[config.mk]
export PLATFORM = asap7
export DESIGN_NAME = pmu_rstseq_flat
export DESIGN_NICKNAME = d
export VERILOG_FILES = /design/src/rtl/pmu_rstseq_pkg.sv /design/src/rtl/pmu_rstseq_if.sv /design/src/rtl/pmu_rst_sync.sv /design/src/rtl/pmu_rstseq.sv /design/src/flat_wrapper.sv
export SDC_FILE = /design/constraint.sdc
export NUM_CORES = 1
export LEC_CHECK = 0
export BUFFER_PORTS_ARGS = -buffer_cell BUFx4_ASAP7_75t_R
export CAP_MARGIN = 5
export CORE_ASPECT_RATIO = 1.4
export CORE_UTILIZATION = 53
export CORNER = TC
export DETAILED_ROUTE_END_ITERATION = 8
export PLACE_DENSITY = 0.74
export SLEW_MARGIN = 20
export SYNTH_ARGS = -nofsm -noshare
export SYNTH_HDL_FRONTEND = slang
export SYNTH_SLANG_ARGS = --single-unit
[constraint.sdc]
# times in ps, capacitances in fF
create_clock -name clk_16m -period 236 [get_ports clk_16m]
set_input_delay 35.4 -clock clk_16m [delete_from_list [all_inputs] [get_ports clk_16m]]
set_output_delay 35.4 -clock clk_16m [all_outputs]
set_load 5 [all_outputs]
[src/rtl/pmu_rstseq_pkg.sv]
`default_nettype none
// ============================================================================
// Module   : pmu_rstseq_pkg
// Purpose  : Shared types, cause codes and sizing helper for the reset sequencer
// Revision : 1.0 - initial release
// ============================================================================
package pmu_rstseq_pkg;

    typedef enum logic [1:0] {
        S_HOLD = 2'd0,
        S_REL  = 2'd1,
        S_RUN  = 2'd2
    } state_e;

    localparam logic [1:0] CAUSE_POR = 2'b00;
    localparam logic [1:0] CAUSE_SYS = 2'b01;
    localparam logic [1:0] CAUSE_DOM = 2'b10;

    // Smallest counter width able to represent max(HOLD, STAGGER)
    function automatic int min_cnt_w(input int hold, input int stagger);
        int m;
        m = (hold > stagger) ? hold : stagger;
        return $clog2(m + 1);
    endfunction

endpackage
`default_nettype wire

[src/rtl/pmu_rstseq_if.sv]
`default_nettype none
// ============================================================================
// Module   : pmu_rstseq_if
// Purpose  : Request/status bundle between the PMU and the reset sequencer
// Revision : 1.0 - initial release
// ============================================================================
interface pmu_rstseq_if #(
    parameter int N_DOM = 4
);
    logic             test_en;
    logic             test_rst_n;
    logic             sys_rst_req;
    logic [N_DOM-1:0] dom_rst_req;
    logic [N_DOM-1:0] sleep_hold;
    logic             cause_clr;
    logic [N_DOM-1:0] rst_n_out;
    logic             seq_busy;
    logic [1:0]       rst_cause;

    modport master (
        output test_en, test_rst_n, sys_rst_req, dom_rst_req, sleep_hold, cause_clr,
        input  rst_n_out, seq_busy, rst_cause
    );

    modport slave (
        input  test_en, test_rst_n, sys_rst_req, dom_rst_req, sleep_hold, cause_clr,
        output rst_n_out, seq_busy, rst_cause
    );
endinterface
`default_nettype wire

[src/rtl/pmu_rst_sync.sv]
`default_nettype none
// ============================================================================
// Module   : pmu_rst_sync
// Purpose  : Multi-stage request synchroniser with single-cycle rising-edge pulse
// Revision : 1.0 - initial release
// ============================================================================
module pmu_rst_sync
    import pmu_rstseq_pkg::*;
#(
    parameter int SYNC_STAGES = 2
) (
    input  logic clk_16m,
    input  logic rst_16m,
    input  logic async_i,
    output logic trig_o
);

    logic [SYNC_STAGES-1:0] sync_q;
    logic                   dly_q;

    always_ff @(posedge clk_16m) begin
        if (rst_16m) begin
            sync_q <= '0;
            dly_q  <= 1'b0;
        end else begin
            sync_q <= {sync_q[SYNC_STAGES-2:0], async_i};
            dly_q  <= sync_q[SYNC_STAGES-1];
        end
    end

    assign trig_o = sync_q[SYNC_STAGES-1] & ~dly_q;

endmodule
`default_nettype wire

[src/rtl/pmu_rstseq.sv]
`default_nettype none
// ============================================================================
// Module   : pmu_rstseq
// Purpose  : Multi-domain reset sequencer with staggered release, sleep holds,
//            test bypass. Define PMU_RSTSEQ_CAUSE_EN to build the cause register.
// Revision : 1.0 - initial release
// ============================================================================
module pmu_rstseq
    import pmu_rstseq_pkg::*;
#(
    parameter int N_DOM       = 4,
    parameter int CNT_W       = 5,
    parameter int HOLD        = 15,
    parameter int STAGGER     = 4,
    parameter int SYNC_STAGES = 2
) (
    input  logic               clk_16m,
    input  logic               rst_16m,
    pmu_rstseq_if.slave        bus
);

    localparam int             IDX_W       = $clog2(N_DOM + 1);
    localparam logic [CNT_W-1:0] C_HOLD_LAST = CNT_W'(HOLD - 1);
    localparam logic [CNT_W-1:0] C_STAG_LAST = CNT_W'(STAGGER - 1);
    localparam logic [IDX_W-1:0] C_IDX_LAST  = IDX_W'(N_DOM - 1);

    if (CNT_W < min_cnt_w(HOLD, STAGGER)) begin : g_cnt_w_chk
        $error("pmu_rstseq: CNT_W too narrow for HOLD/STAGGER");
    end

    logic             sys_trig;
    logic [N_DOM-1:0] dom_trig;
    logic [N_DOM-1:0] dom_low;
    logic [N_DOM-1:0] rst_n_d;
    logic             busy_d;

    state_e           state_q;
    logic [CNT_W-1:0] cnt_q;
    logic [IDX_W-1:0] idx_q;
    logic [N_DOM-1:0] rel_q;
    logic [CNT_W-1:0] dcnt_q [N_DOM];
    logic [N_DOM-1:0] rst_n_q;
    logic             busy_q;

    pmu_rst_sync #(.SYNC_STAGES(SYNC_STAGES)) u_sys_sync (
        .clk_16m (clk_16m),
        .rst_16m (rst_16m),
        .async_i (bus.sys_rst_req),
        .trig_o  (sys_trig)
    );

    for (genvar gi = 0; gi < N_DOM; gi++) begin : g_dom_sync
        pmu_rst_sync #(.SYNC_STAGES(SYNC_STAGES)) u_dom_sync (
            .clk_16m (clk_16m),
            .rst_16m (rst_16m),
            .async_i (bus.dom_rst_req[gi]),
            .trig_o  (dom_trig[gi])
        );
    end

    always_comb begin
        dom_low = '0;
        for (int i = 0; i < N_DOM; i++) begin
            dom_low[i] = (dcnt_q[i] != '0);
        end
    end

    assign rst_n_d = rel_q & ~dom_low & ~bus.sleep_hold;
    assign busy_d  = (state_q != S_RUN);

    // rel_q marks domains released by the sequence; output regs add one stage
    always_ff @(posedge clk_16m) begin
        if (rst_16m) begin
            state_q <= S_HOLD;
            cnt_q   <= '0;
            idx_q   <= '0;
            rel_q   <= '0;
            rst_n_q <= '0;
            busy_q  <= 1'b1;
            for (int i = 0; i < N_DOM; i++) dcnt_q[i] <= '0;
        end else begin
            rst_n_q <= rst_n_d;
            busy_q  <= busy_d;
            if (sys_trig) begin
                state_q <= S_HOLD;
                cnt_q   <= '0;
                idx_q   <= '0;
                rel_q   <= '0;
                for (int i = 0; i < N_DOM; i++) dcnt_q[i] <= '0;
            end else begin
                for (int i = 0; i < N_DOM; i++) begin
                    if (dom_trig[i] && rel_q[i]) begin
                        dcnt_q[i] <= CNT_W'(HOLD);
                    end else if (dom_low[i]) begin
                        dcnt_q[i] <= dcnt_q[i] - CNT_W'(1);
                    end
                end
                case (state_q)
                    S_HOLD: begin
                        if (cnt_q == C_HOLD_LAST) begin
                            rel_q   <= rel_q | N_DOM'(1);
                            cnt_q   <= '0;
                            idx_q   <= IDX_W'(1);
                            state_q <= (N_DOM == 1) ? S_RUN : S_REL;
                        end else begin
                            cnt_q <= cnt_q + CNT_W'(1);
                        end
                    end
                    S_REL: begin
                        if (cnt_q == C_STAG_LAST) begin
                            rel_q <= rel_q | (N_DOM'(1) << idx_q);
                            cnt_q <= '0;
                            idx_q <= idx_q + IDX_W'(1);
                            if (idx_q == C_IDX_LAST) state_q <= S_RUN;
                        end else begin
                            cnt_q <= cnt_q + CNT_W'(1);
                        end
                    end
                    S_RUN:   ;
                    default: state_q <= S_HOLD;
                endcase
            end
        end
    end

    assign bus.rst_n_out = bus.test_en ? {N_DOM{bus.test_rst_n}} : rst_n_q;
    assign bus.seq_busy  = bus.test_en ? 1'b0 : busy_q;

`ifdef PMU_RSTSEQ_CAUSE_EN
    logic [1:0] cause_q;

    always_ff @(posedge clk_16m) begin
        if (rst_16m) begin
            cause_q <= CAUSE_POR;
        end else if (sys_trig) begin
            cause_q <= CAUSE_SYS;
        end else if (|(dom_trig & rel_q)) begin
            cause_q <= CAUSE_DOM;
        end else if (bus.cause_clr) begin
            cause_q <= CAUSE_POR;
        end
    end

    assign bus.rst_cause = cause_q;
`else
    logic unused_cause_clr;
    assign unused_cause_clr = bus.cause_clr;
    assign bus.rst_cause    = CAUSE_POR;
`endif

endmodule
`default_nettype wire

[src/flat_wrapper.sv]
// flat-port wrapper written by rule: the top's interface ports become plain ports
module pmu_rstseq_flat import pmu_rstseq_pkg::*;
#(
    parameter int N_DOM       = 4,
    parameter int CNT_W       = 5,
    parameter int HOLD        = 15,
    parameter int STAGGER     = 4,
    parameter int SYNC_STAGES = 2
)
  (clk_16m, rst_16m, bus_test_en, bus_test_rst_n, bus_sys_rst_req, bus_dom_rst_req, bus_sleep_hold, bus_cause_clr, bus_rst_n_out, bus_seq_busy, bus_rst_cause);
  pmu_rstseq_if #(.N_DOM(N_DOM)) bus_i ();
  input  logic clk_16m;
  input  logic rst_16m;
  input wire logic [$bits(bus_i.test_en)-1:0] bus_test_en;
  input wire logic [$bits(bus_i.test_rst_n)-1:0] bus_test_rst_n;
  input wire logic [$bits(bus_i.sys_rst_req)-1:0] bus_sys_rst_req;
  input wire logic [$bits(bus_i.dom_rst_req)-1:0] bus_dom_rst_req;
  input wire logic [$bits(bus_i.sleep_hold)-1:0] bus_sleep_hold;
  input wire logic [$bits(bus_i.cause_clr)-1:0] bus_cause_clr;
  output wire logic [$bits(bus_i.rst_n_out)-1:0] bus_rst_n_out;
  output wire logic [$bits(bus_i.seq_busy)-1:0] bus_seq_busy;
  output wire logic [$bits(bus_i.rst_cause)-1:0] bus_rst_cause;
  assign bus_i.test_en = bus_test_en;
  assign bus_i.test_rst_n = bus_test_rst_n;
  assign bus_i.sys_rst_req = bus_sys_rst_req;
  assign bus_i.dom_rst_req = bus_dom_rst_req;
  assign bus_i.sleep_hold = bus_sleep_hold;
  assign bus_i.cause_clr = bus_cause_clr;
  assign bus_rst_n_out = bus_i.rst_n_out;
  assign bus_seq_busy = bus_i.seq_busy;
  assign bus_rst_cause = bus_i.rst_cause;
  pmu_rstseq #(.N_DOM(N_DOM), .CNT_W(CNT_W), .HOLD(HOLD), .STAGGER(STAGGER), .SYNC_STAGES(SYNC_STAGES)) u_core (.clk_16m(clk_16m), .rst_16m(rst_16m), .bus(bus_i));
endmodule
; Word level (Yosys, flattened, before mapping)
; Memory sizes are Yosys's and may differ from the RTL's.
; Cells that the tools add are included.
[classes]
n_addsub = 6
n_mul = 0
div_mod_pow = 0
magnitude_cmp = 0
eq_ne = 9
n_shift = 1
mux = 68
bitwise_logic = 29
reduce_logical = 14
[op_table]
columns = cell, n
row1 = 5-bit two-way mux, 14
row2 = 1-bit two-way mux, 43
row3 = 5-bit nonzero test, 4
row4 = 5-bit by 1-bit subtractor with 5-bit output (second input constant), 4
row5 = 1-bit bitwise OR, 12
row6 = 5-bit case mux with 2 select lines, 1
row7 = 4-bit bitwise AND, 2
row8 = 4-bit two-way mux, 2
row9 = 4-bit NOT, 2
row10 = 4-bit case mux with 2 select lines, 1
row11 = 1-bit NOT, 7
row12 = 2-bit two-way mux, 3
row13 = 3-bit two-way mux, 2
row14 = 2-bit by 1-bit inequality test with 1-bit output (second input constant), 3
row15 = 2-bit case mux with 3 select lines, 1
row16 = 3-bit case mux with 2 select lines, 1
row17 = 3-bit AND reduction, 2
row18 = 5-bit by 1-bit adder with 5-bit output (second input constant), 1
row19 = 1-bit bitwise AND, 5
row20 = 5-bit by 2-bit == test with 1-bit output (second input constant), 1
row21 = 5-bit by 4-bit == test with 1-bit output (second input constant), 1
row22 = 1-bit logical AND, 4
row23 = 4-bit bitwise OR, 1
row24 = 4-bit AND reduction, 1
row25 = other kinds (9), 9
[word_totals]
regBits = 34
latchBits = 0
ram_bits = 20
mem_bits_ro = 0
input_bits = 14
output_inout_bits = 7
word_cells = 145
memories = 1
[mem_list]
columns = memory, depth, word_bits, rd, rd_ports_with_merged_regs, wr, line
row1 = u_core.dcnt_q, 4, 5, 4, 0, 4, pmu_rstseq.sv:41  ; logic [CNT_W-1:0] dcnt_q [N_DOM];

; Depth between registers and ports, before layout
; Gate-level depths: netlist (run 1).
[depth]
word_depth = 9
mapped_depth = 5
depth_no_buf = 4

; Hierarchy
; Synthesis (run 1) repeated with hierarchy kept, for this count alone.
[hier_totals]
cells_unflattened = 239
area_unflattened_um2 = 32.790
[modules_own_cells]
columns = module, n_inst, cells_per_inst, area_each_um2, seq_area_each_um2
row1 = pmu_rstseq, 1, 194, 25.573, 11.372
row2 = pmu_rst_sync, 5, 9, 1.443, 0.875

; Worst setup path after synthesis (run 1)
; OpenSTA, ideal clock, no wires.
[synth_path]
path_type = register to register
startpoint = reg u_core.state_q[1]
endpoint = reg u_core.idx_q[0]
setup_time_ps = 20.1
arrival_ps = 189.6
t_required_ps = 215.9
setup_slack_ps = 26.3
stages_incl_launch_ff = 6
n_path_buf = 1
synth_period_minus_slack_ps = 209.7
path_cell_list = DFFHQNx1 BUFx6f AND3x1 AND4x2 AO21x1 OA211x2
[synth_via]
elab_chain_cells = 3
elab_cells_between_ends = 7
classes_between = 3 x eq/ne / 1 x mux / 3 x reduce/logical
[synth_rtl]
columns = item, line
row1 = from (decl), pmu_rstseq.sv:37  ; state_e state_q;
row2 = from (signal assigned), pmu_rstseq.sv:104  ; state_q <= (N_DOM == 1) ? S_RUN : S_REL;
row3 = 2-bit by 1-bit == test with 1-bit output / 2-bit zero test (equally long branches), pmu_rstseq.sv:98  ; case (state_q)
row4 = 2-bit by 1-bit inequality test with 1-bit output (no line) / 2-bit nonzero test (equally long branches), n/a
row5 = 3-bit AND reduction (no line), n/a
row6 = to (signal assigned), pmu_rstseq.sv:113  ; idx_q <= idx_q + IDX_W'(1);
row7 = to (decl), pmu_rstseq.sv:39  ; logic [IDX_W-1:0] idx_q;
; Several ways; a longest one is shown, not always the timed one.
; A chain may end at the register's enable or synchronous reset.

; Final worst setup path (run 1)
[layout_path]
startpoint = reg u_core.cnt_q[0]
endpoint = reg u_core.rel_q[2]
[layout_via]
elab_chain_cells = 2
[layout_rtl]
columns = item, line
row1 = from (decl), pmu_rstseq.sv:38  ; logic [CNT_W-1:0] cnt_q;
row2 = from (signal assigned), pmu_rstseq.sv:106  ; cnt_q <= cnt_q + CNT_W'(1);
row3 = from (signal assigned), pmu_rstseq.sv:116  ; cnt_q <= cnt_q + CNT_W'(1);
row4 = 5-bit by 2-bit == test with 1-bit output, pmu_rstseq.sv:110  ; if (cnt_q == C_STAG_LAST) begin
row5 = 3-bit AND reduction (no line), n/a
row6 = to (signal assigned), pmu_rstseq.sv:101  ; rel_q <= rel_q | N_DOM'(1);
row7 = to (signal assigned), pmu_rstseq.sv:111  ; rel_q <= rel_q | (N_DOM'(1) << idx_q);
row8 = to (decl), pmu_rstseq.sv:40  ; logic [N_DOM-1:0] rel_q;
; No other way between the ends.

==> results.toml, run 1 <==
[status]
status = "complete, no violations"

[clock_network]
cts.sinks = 54
cts-htree-levels = 2
ctsResizeCount = 0
clockBufferDepth = 2
numCtsBuffers = 5
cts_tree = "done"
worstSkewPairLatency_ps = 61
cts-root-buf = "BUFx2"
path_clk_slew_ps = 52

[placement]
port_buffers = 17
place.detailed.hpwl_um = 335
worst_setup_slack_post_dpl_ps = 19.3
gp_routability_congestion = 0.523

[yosys]
synth_sequential_area_ratio_pct = 48.6
synthTopCellsByArea = "DFFHQNx1 49%, NOR2x1 5.1%, AND2x2 4.1%, AND3x1 3.8%, OA21x2 3.8%"
synth_area_leader_cell = "DFFHQNx1"
mappedNetlistArea_um2 = 32.4
synth_cell_type_count = 30
netlist.area_leader.share_pct = 48.6
syn-instance-count = 234
synthesis_warning_total = 1
syn-mean-instance-area_um2 = 0.138
yosys_register_bits = 54

[final_layout]
design.final.nets = 280
ff_latch_area_um2 = 15.7
area_used_by_multi_input_combinational_logic_um2 = 14.5
area_delta_synth_final_pct = 16.3
filler_cell_count = 320
layout-drive-gt1-share_pct = 33.3
ant_diodes = 0

[global_route]
grt_first_pass_wirelength_um = 782
grt_max_degree = 18
grt_pass1_vias = 1911
grt_overflow = 0
gr-usage-all-layers_pct = 6.11

[drt]
antenna_left = 0
drc = 0
route.layer.m2.wl_um = 172
detailroute.wirelength.m3_um = 231
vias = 1944
wl_m4_um = 27
via_per_inst = 5.84
detail_route.first_pass.iterations = 2
initialDrtViolationCount = 24
routed_wirelength_um = 444
routedWlPerCell_um = 1.33

[setup_path]
end_kind = "flip-flop"
cpPeakStageDelay_ps = 78
critPathSlowestCell = "DFFHQNx1"
crit_chain = "INVx1, AND5x1, AND4x1, OA21x2"
critical_path_data_required_time_ps = 285
crit_path_leading_delay_family = "simple AND/OR/NAND/NOR gates"
crit_fanout = 6
cp.arrival_ps = 271
critPathLaunchType = "flip-flop"
cp.buffers_inverters = 1
worst_setup_path_class = "flip-flop to flip-flop"

[power]
fraction_of_power_consumed_by_combinational_cells_pct = 21.0
cellPowerDensity_nw_per_um2 = 16000
part_of_the_power_in_the_clock_network_pct = 27.0
switchingPower_uw = 158
flop_pwr_share_pct = 52.0
sw_frac_of_total_pct = 26.1
p_leak_nw = 33.9
cellInternalPower_uw = 446
peakVddDrop_v = 0.00393

[timing]
skew_ps = 8.05
fin_worst_hold_slack_ps = 2.89
fmaxAchievable_mhz = 4520
layout_worst_path_cycle_share_pct = 93.8
final.setup.worst_slack_ps = 14.6
slew_violations = 0
timing_hold_violations_final = 0
timing.final.crit_period_ps = 221
final.setup.tns_ps = 0
slew_headroom_pct = 75.6
grt_setup_unrepaired = "no"
worst-slew-pin-transition_ps = 78.2
setup-violations-final = 0

[floorplan]
fp.dieW_um = 8.61
die-area_um2 = 96.8
core_um2 = 58.2
io_pins = 21
height_of_the_die_um = 11.2
starting_density_of_the_core_pct = 55.6
placementRows = 33

[run]
cap_violations = 0

[min_path]
worstHoldPathType = "input port to flip-flop"
-- tightest hold or removal path: stages --
cell	delay [ps]
BUFx2	13
BUFx4	26
NOR2x1	10
-- cell type report --
cell class | instances | share of cell area, %
timing repair buffer | 35 | 8.56
sequential | 54 | 41.8
multi-input combinational | 142 | 38.5
clock inverter | 1 | 0.310
tie | 2 | 0.232
inverter | 26 | 3.02
clock buffer | 7 | 2.44
tap | 66 | 5.11
-- flip-flops by register name, summed over array words and instances (netlist names) --
signal,cells
u_core.idx_q,3
u_core.busy_q,1
u_core.cnt_q,5
u_core.g_dom_sync.u_dom_sync.sync_q,8
u_core.rst_n_q,4
u_core.u_sys_sync.sync_q,2
u_core.u_sys_sync.dly_q,1
u_core.dcnt_q,20
u_core.g_dom_sync.u_dom_sync.dly_q,4
u_core.state_q,2
u_core.rel_q,4
-- cells in the mapped netlist --
cell / number
AO22x2: 1
OR3x1: 9
OA211x2: 5
AO21x1: 13
INVx1: 26
OA31x2: 1
OR2x2: 2
XOR2x2: 1
NOR2x1: 19
AND2x2: 15
OR4x1: 6
AND4x2: 1
AND5x1: 1
OR5x1: 1
NOR2x2: 1
TIELOx1: 1
AND4x1: 7
BUFx6f: 2
NAND2x1: 9
NOR3x1: 1
DFFHQNx1: 54
OAI21x1: 9
AND3x1: 14
BUFx3: 1
NAND2x2: 1
XNOR2x2: 6
AOI211x1: 2
BUFx2: 8
OA21x2: 12
AOI21x1: 5
-- logic make-up (layout without fill, tap and decap cells) --
group           Yosys count  in the layout  share of synthesized area, %
simple gates             87             87                          24.9
other cells               1              2                         0.135
compound gates           48             48                          16.3
buf+inv                  37             69                          6.48
xor+xnor                  7              7                          3.47
flops                    54             54                          48.6
-- per-layer routing --
metal  global-route usage [%]  share of wire [%]  vias up
M1                          -                  -      840
M2                       12.2                 39     1030
M3                       13.4                 52       62
M4                       1.92                6.1       12
M5                       2.11                2.9        0
M6                          0                  0        0
M7                          0                  0        -
-- final timing paths --
kind / from / end / slack [ps] / cells past startpoint
worst min-delay path: rst_16m / u_core.g_dom_sync[1].u_dom_sync.dly_q / 3 / 3
worst max-delay path: u_core.cnt_q[0] / u_core.rel_q[2] / 15 / 4
worst max register to register: u_core.cnt_q[0] / u_core.rel_q[2] / 15 / 4
worst min register to register: u_core.g_dom_sync[0].u_dom_sync.sync_q[0] / u_core.g_dom_sync[0].u_dom_sync.sync_q[1] / 48 / 1
-- timing repair --
action                     in CTS  in global routing
setup buffers                   0                  0
hold endpoints to repair       10                  0
hold buffers                   10                  0
setup endpoints to repair       0                  0
-- power by group through the flow --
stage	clock (mW)	combinational (mW)	sequential, mW
after floorplan	0	0.103	0.328
after global placement	0	0.123	0.326
after detailed placement	0	0.123	0.327
after CTS	0.165	0.127	0.314
after global routing	0.173	0.134	0.315
final	0.163	0.127	0.314
-- through the flow --
stage	total power, mW	instance area, um^2	util [%]	cells
detailed placement	0.450	35.9	61.6	315
finish	0.603	37.6	64.7	333
CTS	0.606	37.6	64.7	333
global route	0.622	37.6	64.7	333
global placement	0.449	35.9	61.6	315
floorplan	0.430	32.4	-	235
-- placed cells by master (no fill, tap or decap), drive strengths merged, types with 5 or more instances in the layout --
| master | count |
|---|---|
| AND2 | 15 |
| AND3 | 14 |
| AND4 | 8 |
| AO21 | 13 |
| AOI21 | 5 |
| BUF | 42 |
| DFFHQN | 54 |
| INV | 27 |
| NAND2 | 10 |
| NOR2 | 20 |
| OA21 | 12 |
| OA211 | 5 |
| OAI21 | 9 |
| OR3 | 9 |
| OR4 | 6 |
| XNOR2 | 6 |
Note: power is estimated with default switching activity, not from simulation.
==> run 2: changes to the inputs <==
--- a/config.mk
+++ b/config.mk
@@ -5,6 +5,7 @@
 export SDC_FILE = /design/constraint.sdc
 export NUM_CORES = 1
 export LEC_CHECK = 0
+export ABC_AREA = 1
 export BUFFER_PORTS_ARGS = -buffer_cell BUFx4_ASAP7_75t_R
 export CAP_MARGIN = 5
 export CORE_ASPECT_RATIO = 1.4
==> run 2 against run 1 <==
Sequential share of layout area shrank 2.7 points. Critical endpoint is now u_core.idx_q[2]. Critical path type unchanged. Sequential power increased by 3%. Sequential cell count unchanged.
==> results.toml, run 2 <==
[drt]
routed_wirelength_um = 464
drc = 0
initialDrtViolationCount = 15
detail_route.first_pass.iterations = 2
routedWlPerCell_um = 1.24
dr.max_layer_used = "M5"
wl_m4_um = 24
route.layer.m2.wl_um = 184
vias = 2053
detailroute.wirelength.m3_um = 243
antenna_left = 0
via_per_inst = 5.50

[timing]
layout_worst_path_cycle_share_pct = 96.1
grt_setup_unrepaired = "no"
timing.final.crit_period_ps = 227
final.setup.worst_slack_ps = 9.10
setup-violations-final = 0
worst-slew-pin-transition_ps = 57.7
slew_headroom_pct = 82.0
fmaxAchievable_mhz = 4410
fin_worst_hold_slack_ps = 5.06
timing_hold_violations_final = 0
skew_ps = 6.21
slew_violations = 0
final.setup.tns_ps = 0

[min_path]
hold_end = "u_core.busy_q"
timing.hold.worst_path_depth = 3
worstHoldPathType = "input port to flip-flop"
hp-start = "rst_16m"

[yosys]
synth_sequential_area_ratio_pct = 45.9
postSynth.topFlopCell = "DFFHQNx1"
synth_area_leader_cell = "DFFHQNx1"
mappedNetlistArea_um2 = 34.3
synth_most_common_cell = "DFFHQNx1"
synthesis_warning_total = 1
synthTopCellsByArea = "DFFHQNx1 46%, NOR2x1 6.4%, AO21x1 5.4%, INVx1 5.2%, AOI21x1 5.1%"
synth_common_cells = "54 x DFFHQNx1, 41 x INVx1, 25 x NOR2x1"
syn-instance-count = 262
synth_cell_type_count = 27
syn-mean-instance-area_um2 = 0.131
yosys_register_bits = 54
synth_async_sr_flop_share_pct = 0
netlist.area_leader.share_pct = 45.9

[final_layout]
area_delta_synth_final_pct = 17.3
final-instance-count-excl-fill = 373
layout.cells.most_common_list = "54 x DFFHQNx1, 41 x INVx1, 24 x NOR2x1, 20 x AO21x1, 17 x BUFx4"
design.final.nets = 319
largest_register = "u_core.dcnt_q"
ant_diodes = 0
filler_cell_count = 339
largest_registers = "u_core.dcnt_q: 20 flops, u_core.g_dom_sync.u_dom_sync.sync_q: 8 flops, u_core.cnt_q: 5 flops"
commonest_non_fill_non_tap_cell_in_the_layout = "DFFHQNx1"
largest_reg_flops = 20
layout-drive-gt1-share_pct = 31.5

[global_route]
gr-usage-all-layers_pct = 6.24
grt_pass1_vias = 2088
grt_max_degree = 17
grt_first_pass_wirelength_um = 839
grt_overflow = 0

[run]
cap_violations = 0

[setup_path]
critical_path_data_required_time_ps = 279
end_kind = "flip-flop"
regToRegStartpoint = "u_core.state_q[1]"
r2r_end = "u_core.idx_q[2]"
worst_r2r_path_depth = 6
worst_setup_path_class = "flip-flop to flip-flop"
crit_fanout = 9
critPathLaunchType = "flip-flop"
r2r_setup_slack_ps = 9
cp.arrival_ps = 270

[power]
p_leak_nw = 36.1
part_of_the_power_in_the_clock_network_pct = 17.9
sw_frac_of_total_pct = 31.5
fraction_of_power_consumed_by_combinational_cells_pct = 29.4
peakVddDrop_v = 0.00344
cellInternalPower_uw = 421
flop_pwr_share_pct = 52.7
switchingPower_uw = 194
cellPowerDensity_nw_per_um2 = 15300

[clock_network]
numCtsBuffers = 5
cts_tree = "done"
cts-htree-levels = 2
path_clk_slew_ps = 46
clockBufferDepth = 2
cts-root-buf = "BUFx2"
cts.sinks = 54
worstSkewPairLatency_ps = 59

[placement]
place.detailed.hpwl_um = 356
gp_routability_congestion = 0.491
place.detailed.instances = 354
worst_setup_slack_post_dpl_ps = 7.15
port_buffers = 17

[floorplan]
fp.dieW_um = 8.80
die-area_um2 = 101
placementRows = 34
core_um2 = 62.0
io_pins = 21
starting_density_of_the_core_pct = 55.4
height_of_the_die_um = 11.5

[status]
status = "complete, no violations"
run 2: cell count changes after synthesis, moves of 4 or more:
| cell | before | now |
|---|---|---|
| INVx1 | 26 | 41 |
| AO21x1 | 13 | 21 |
| NAND2x2 | 1 | 5 |
| AOI21x1 | 5 | 15 |
| NOR2x1 | 19 | 25 |
| XOR2x2 | 1 | 5 |
| BUFx2 | 8 | 4 |
| OA21x2 | 12 | 5 |
| OAI21x1 | 9 | 3 |
| OA211x2 | 5 | 0 |
| NAND2x1 | 9 | 16 |
| OR4x1 | 6 | 0 |
run 2: how the worst max path moves through the flow:
stage / slack, ps / to / depth (start not counted) / start
after floorplan: 7 / u_core.dcnt_q[3][1] / 8 / u_core.u_sys_sync.sync_q[1]
after CTS: 2 / u_core.dcnt_q[3][2] / 6 / u_core.u_sys_sync.sync_q[1]
final: 9 / u_core.idx_q[2] / 6 / u_core.state_q[1]
after global placement: 8 / u_core.dcnt_q[3][2] / 6 / u_core.u_sys_sync.sync_q[1]
after detailed placement: 7 / u_core.dcnt_q[3][2] / 6 / u_core.u_sys_sync.sync_q[1]
after global routing: 0.9 / u_core.idx_q[2] / 6 / u_core.state_q[1]
run 2: per-layer routing:
layer	GRT usage, %	vias to the layer above
M3	13.6	57
M7	0	-
M4	1.84	12
M2	12.7	1076
M6	0	0
M5	1.99	0
M1	-	908
run 2: per-stage QoR:
stage	instance area [um^2]	power, mW	util, %
finish	40.2	0.615	64.9
detailed placement	38.7	0.512	62.5
CTS	39.9	0.615	64.4
global placement	38.7	0.509	62.5
global route	40.2	0.637	64.9
floorplan	34.4	0.486	-
run 2: area by class of cell:
type,instances,area [um^2],area share (%)
multi-input cells,157,16.1,39.9
tie cells,2,0.0875,0.217
repair buffers,41,3.76,9.35
well taps,68,1.98,4.93
clock buffers,5,0.365,0.906
clock inverters,2,0.175,0.435
inverters,44,2.07,5.14
flip-flops and latches,54,15.7,39.1
run 2: power groups by stage:
stage	Clock, mW	Combinational [mW]	Sequential (mW)
CTS	0.112	0.178	0.325
global route	0.119	0.191	0.326
global placement	0	0.172	0.337
finish	0.110	0.181	0.324
floorplan	0	0.149	0.336
detailed placement	0	0.175	0.338
run 2: critical path, stage by stage, from the launching register on:
cell and delay, ps:
DFFHQNx1 78, NAND2x1 28, INVx1 11, AND3x1 23
BUFx6f 25, OR3x1 32, AOI21x1 12
run 2: kinds of logic (layout without fill, tap and decap cells):
family / Yosys count / in the layout / synth area share [%]
and+or+nand+nor: 101 / 101 / 28.0
DFF: 54 / 54 / 45.9
buffers and inverters: 50 / 92 / 7.39
xor gates and xnor gates: 10 / 10 / 4.67
other: 1 / 2 / 0.127
AOI/OAI and AO/OA: 46 / 46 / 13.9
run 2: what timing repair did:
action	4_1_cts	5_1_grt
hold buffers	8	1
pin swaps	0	2
setup endpoints to repair	2	8
endpoints found under the hold margin	8	1
resized for setup	0	2
setup buffers	1	2
==> run 3: changes to the inputs <==
--- a/config.mk
+++ b/config.mk
@@ -11,8 +11,10 @@
 export CORE_ASPECT_RATIO = 1.4
 export CORE_UTILIZATION = 53
 export CORNER = TC
+export CTS_CLUSTER_SIZE = 20
 export DETAILED_ROUTE_END_ITERATION = 8
 export PLACE_DENSITY = 0.74
+export SETUP_SLACK_MARGIN = 40.0
 export SLEW_MARGIN = 20
 export SYNTH_ARGS = -nofsm -noshare
 export SYNTH_HDL_FRONTEND = slang
==> constraint.sdc (replaced) <==
# times in ps, capacitances in fF
create_clock -name clk_16m -period 236 [get_ports clk_16m]
set_input_delay 35.4 -clock clk_16m [delete_from_list [all_inputs] [get_ports clk_16m]]
set_output_delay 35.4 -clock clk_16m [all_outputs]
set_load 2 [all_outputs]
==> run 3 against run 2 <==
Non-clock buffer count grew 22. First-iteration DRC count is the same. Fmax grew 4.5%. Sequential cell count is the same. Clock-buffer cell count grew 1.
==> results.toml, run 3 (synthesis results as in run 2) <==
[power]
p_leak_nw = 42.7
cellPowerDensity_nw_per_um2 = 15200
peakVddDrop_v = 0.00455

[floorplan]
placementRows = 34
fp.dieW_um = 8.80
height_of_the_die_um = 11.5
die-area_um2 = 101
starting_density_of_the_core_pct = 55.4
io_pins = 21
core_um2 = 62.0

[global_route]
grt_overflow = 0
grt_pass1_vias = 2085
grt_max_degree = 18
grt_first_pass_wirelength_um = 848
gr-usage-all-layers_pct = 6.31

[timing]
worst-slew-pin-transition_ps = 56.4
layout_worst_path_cycle_share_pct = 92.0
final.setup.tns_ps = 0
slew_violations = 0
fmaxAchievable_mhz = 4610
grt_setup_unrepaired = "yes"
timing_hold_violations_final = 0
skew_ps = 6.05
slew_headroom_pct = 82.4
timing.final.crit_period_ps = 217
setup-violations-final = 0

[placement]
gp_routability_congestion = 0.513
place.detailed.hpwl_um = 349
port_buffers = 17
detailed_place.area_um2 = 38.5

[drt]
detail_route.first_pass.iterations = 2
routed_wirelength_um = 502
antenna_left = 0
initialDrtViolationCount = 15
via_per_inst = 5.42
vias = 2147
routedWlPerCell_um = 1.27
drc = 0

[clock_network]
numCtsBuffers = 5
cts.sinks = 54
cts_tree = "done"
worstSkewPairLatency_ps = 59
clockBufferDepth = 2
cts-htree-levels = 2
cts-root-buf = "BUFx2"
path_clk_slew_ps = 49

[final_layout]
design.final.nets = 341
commonest_non_fill_non_tap_cell_in_the_layout = "DFFHQNx1"
filler_cell_count = 321
largest_registers = "u_core.dcnt_q: 20 flops, u_core.g_dom_sync.u_dom_sync.sync_q: 8 flops, u_core.cnt_q: 5 flops"
ant_diodes = 0
layout.cells.most_common_list = "54 x DFFHQNx1, 37 x INVx1, 31 x BUFx3, 24 x NOR2x1, 20 x AO21x1"
layout-drive-gt1-share_pct = 38.1
largest_register = "u_core.dcnt_q"
largest_reg_flops = 20
post-route-cell-area_um2 = 43.4
utilization_pct = 70.0
area_delta_synth_final_pct = 26.5

[run]
cap_violations = 0

[setup_path]
critPathLaunchType = "flip-flop"
worst_r2r_path_depth = 7
worst_setup_path_class = "flip-flop to flip-flop"
critical_path_data_required_time_ps = 281
cp.arrival_ps = 262
end_kind = "flip-flop"
crit_fanout = 4

[status]
status = "complete, no violations"

[min_path]
worstHoldPathType = "input port to flip-flop"
timing.hold.worst_path_depth = 3
run 3: changes by cell type in the layout (fill, tap and decap cells not counted), moves of 4 or more:
cell	before	now
BUFx6f	1	6
BUFx4f	0	5
INVx1	41	37
BUFx4	17	12
BUFx3	14	31
run 3: critical path: stages (launching register included):
cell	delay, ps
DFFHQNx1	66
NAND2x1	27
NOR2x1	23
NAND2x1	23
NAND2x2	13
NAND2x1	13
OAI21x1	21
AOI21x1	16
run 3: path summary, 6_finish.rpt:
| path | startpoint | to | slack (ps) |
|---|---|---|---|
| setup / recovery | u_core.dcnt_q[0][1] | u_core.dcnt_q[2][1] | 19 |
| hold / removal | rst_16m | u_core.busy_q | 3 |
| setup reg to reg | u_core.dcnt_q[0][1] | u_core.dcnt_q[2][1] | 19 |
| hold reg to reg | u_core.g_dom_sync[2].u_dom_sync.sync_q[1] | u_core.g_dom_sync[2].u_dom_sync.dly_q | 44 |
run 3: cell type report:
cell class	instances	area [um^2]	share of cell area, %
multi-input cells	157	16.4	37.8
clock buffers	6	0.569	1.31
tie cells	2	0.0875	0.202
flip-flops and latches	54	15.7	36.3
well taps	68	1.98	4.57
clock inverters	2	0.190	0.437
inverters	44	2.17	5.01
repair buffers	63	6.24	14.4
run 3: per-stage QoR:
stage / cells / hold WS [ps] / worst slack (ps) / total power, mW
4_1_cts: 390 / 4.01 / 16.8 / 0.645
3_3_place_gp: 350 / 48.9 / 8.67 / 0.507
2_1_floorplan: 263 / 42.4 / 10.4 / 0.484
3_5_place_dp: 350 / 49.2 / 9.35 / 0.509
6_report: 396 / 3.46 / 18.9 / 0.659
5_1_grt: 396 / 2.86 / 8.60 / 0.680
run 3: what timing repair did:
action | CTS | global route
hold buffers | 8 | 0
setup buffers | 23 | 6
gates resized for setup | 20 | 6
endpoints found under the setup margin | 35 | 39
cloned | 1 | 0
endpoints found under the hold margin | 8 | 0
pin swaps | 19 | 18
run 3: where the power goes:
| group | switching, mW | internal (mW) |
|---|---|---|
| logic | 0.0983 | 0.104 |
| clock network | 0.0879 | 0.0446 |
| registers | 0.0174 | 0.306 |
| total | 0.204 | 0.455 |
run 3: per-layer routing:
metal,global-route usage (%),wire (um),up-vias
M3,13.9,268,52
M6,0,0,0
M1,-,-,953
M7,0,0,-
M4,1.88,27,10
M5,2.19,14,0
M2,12.5,193,1132
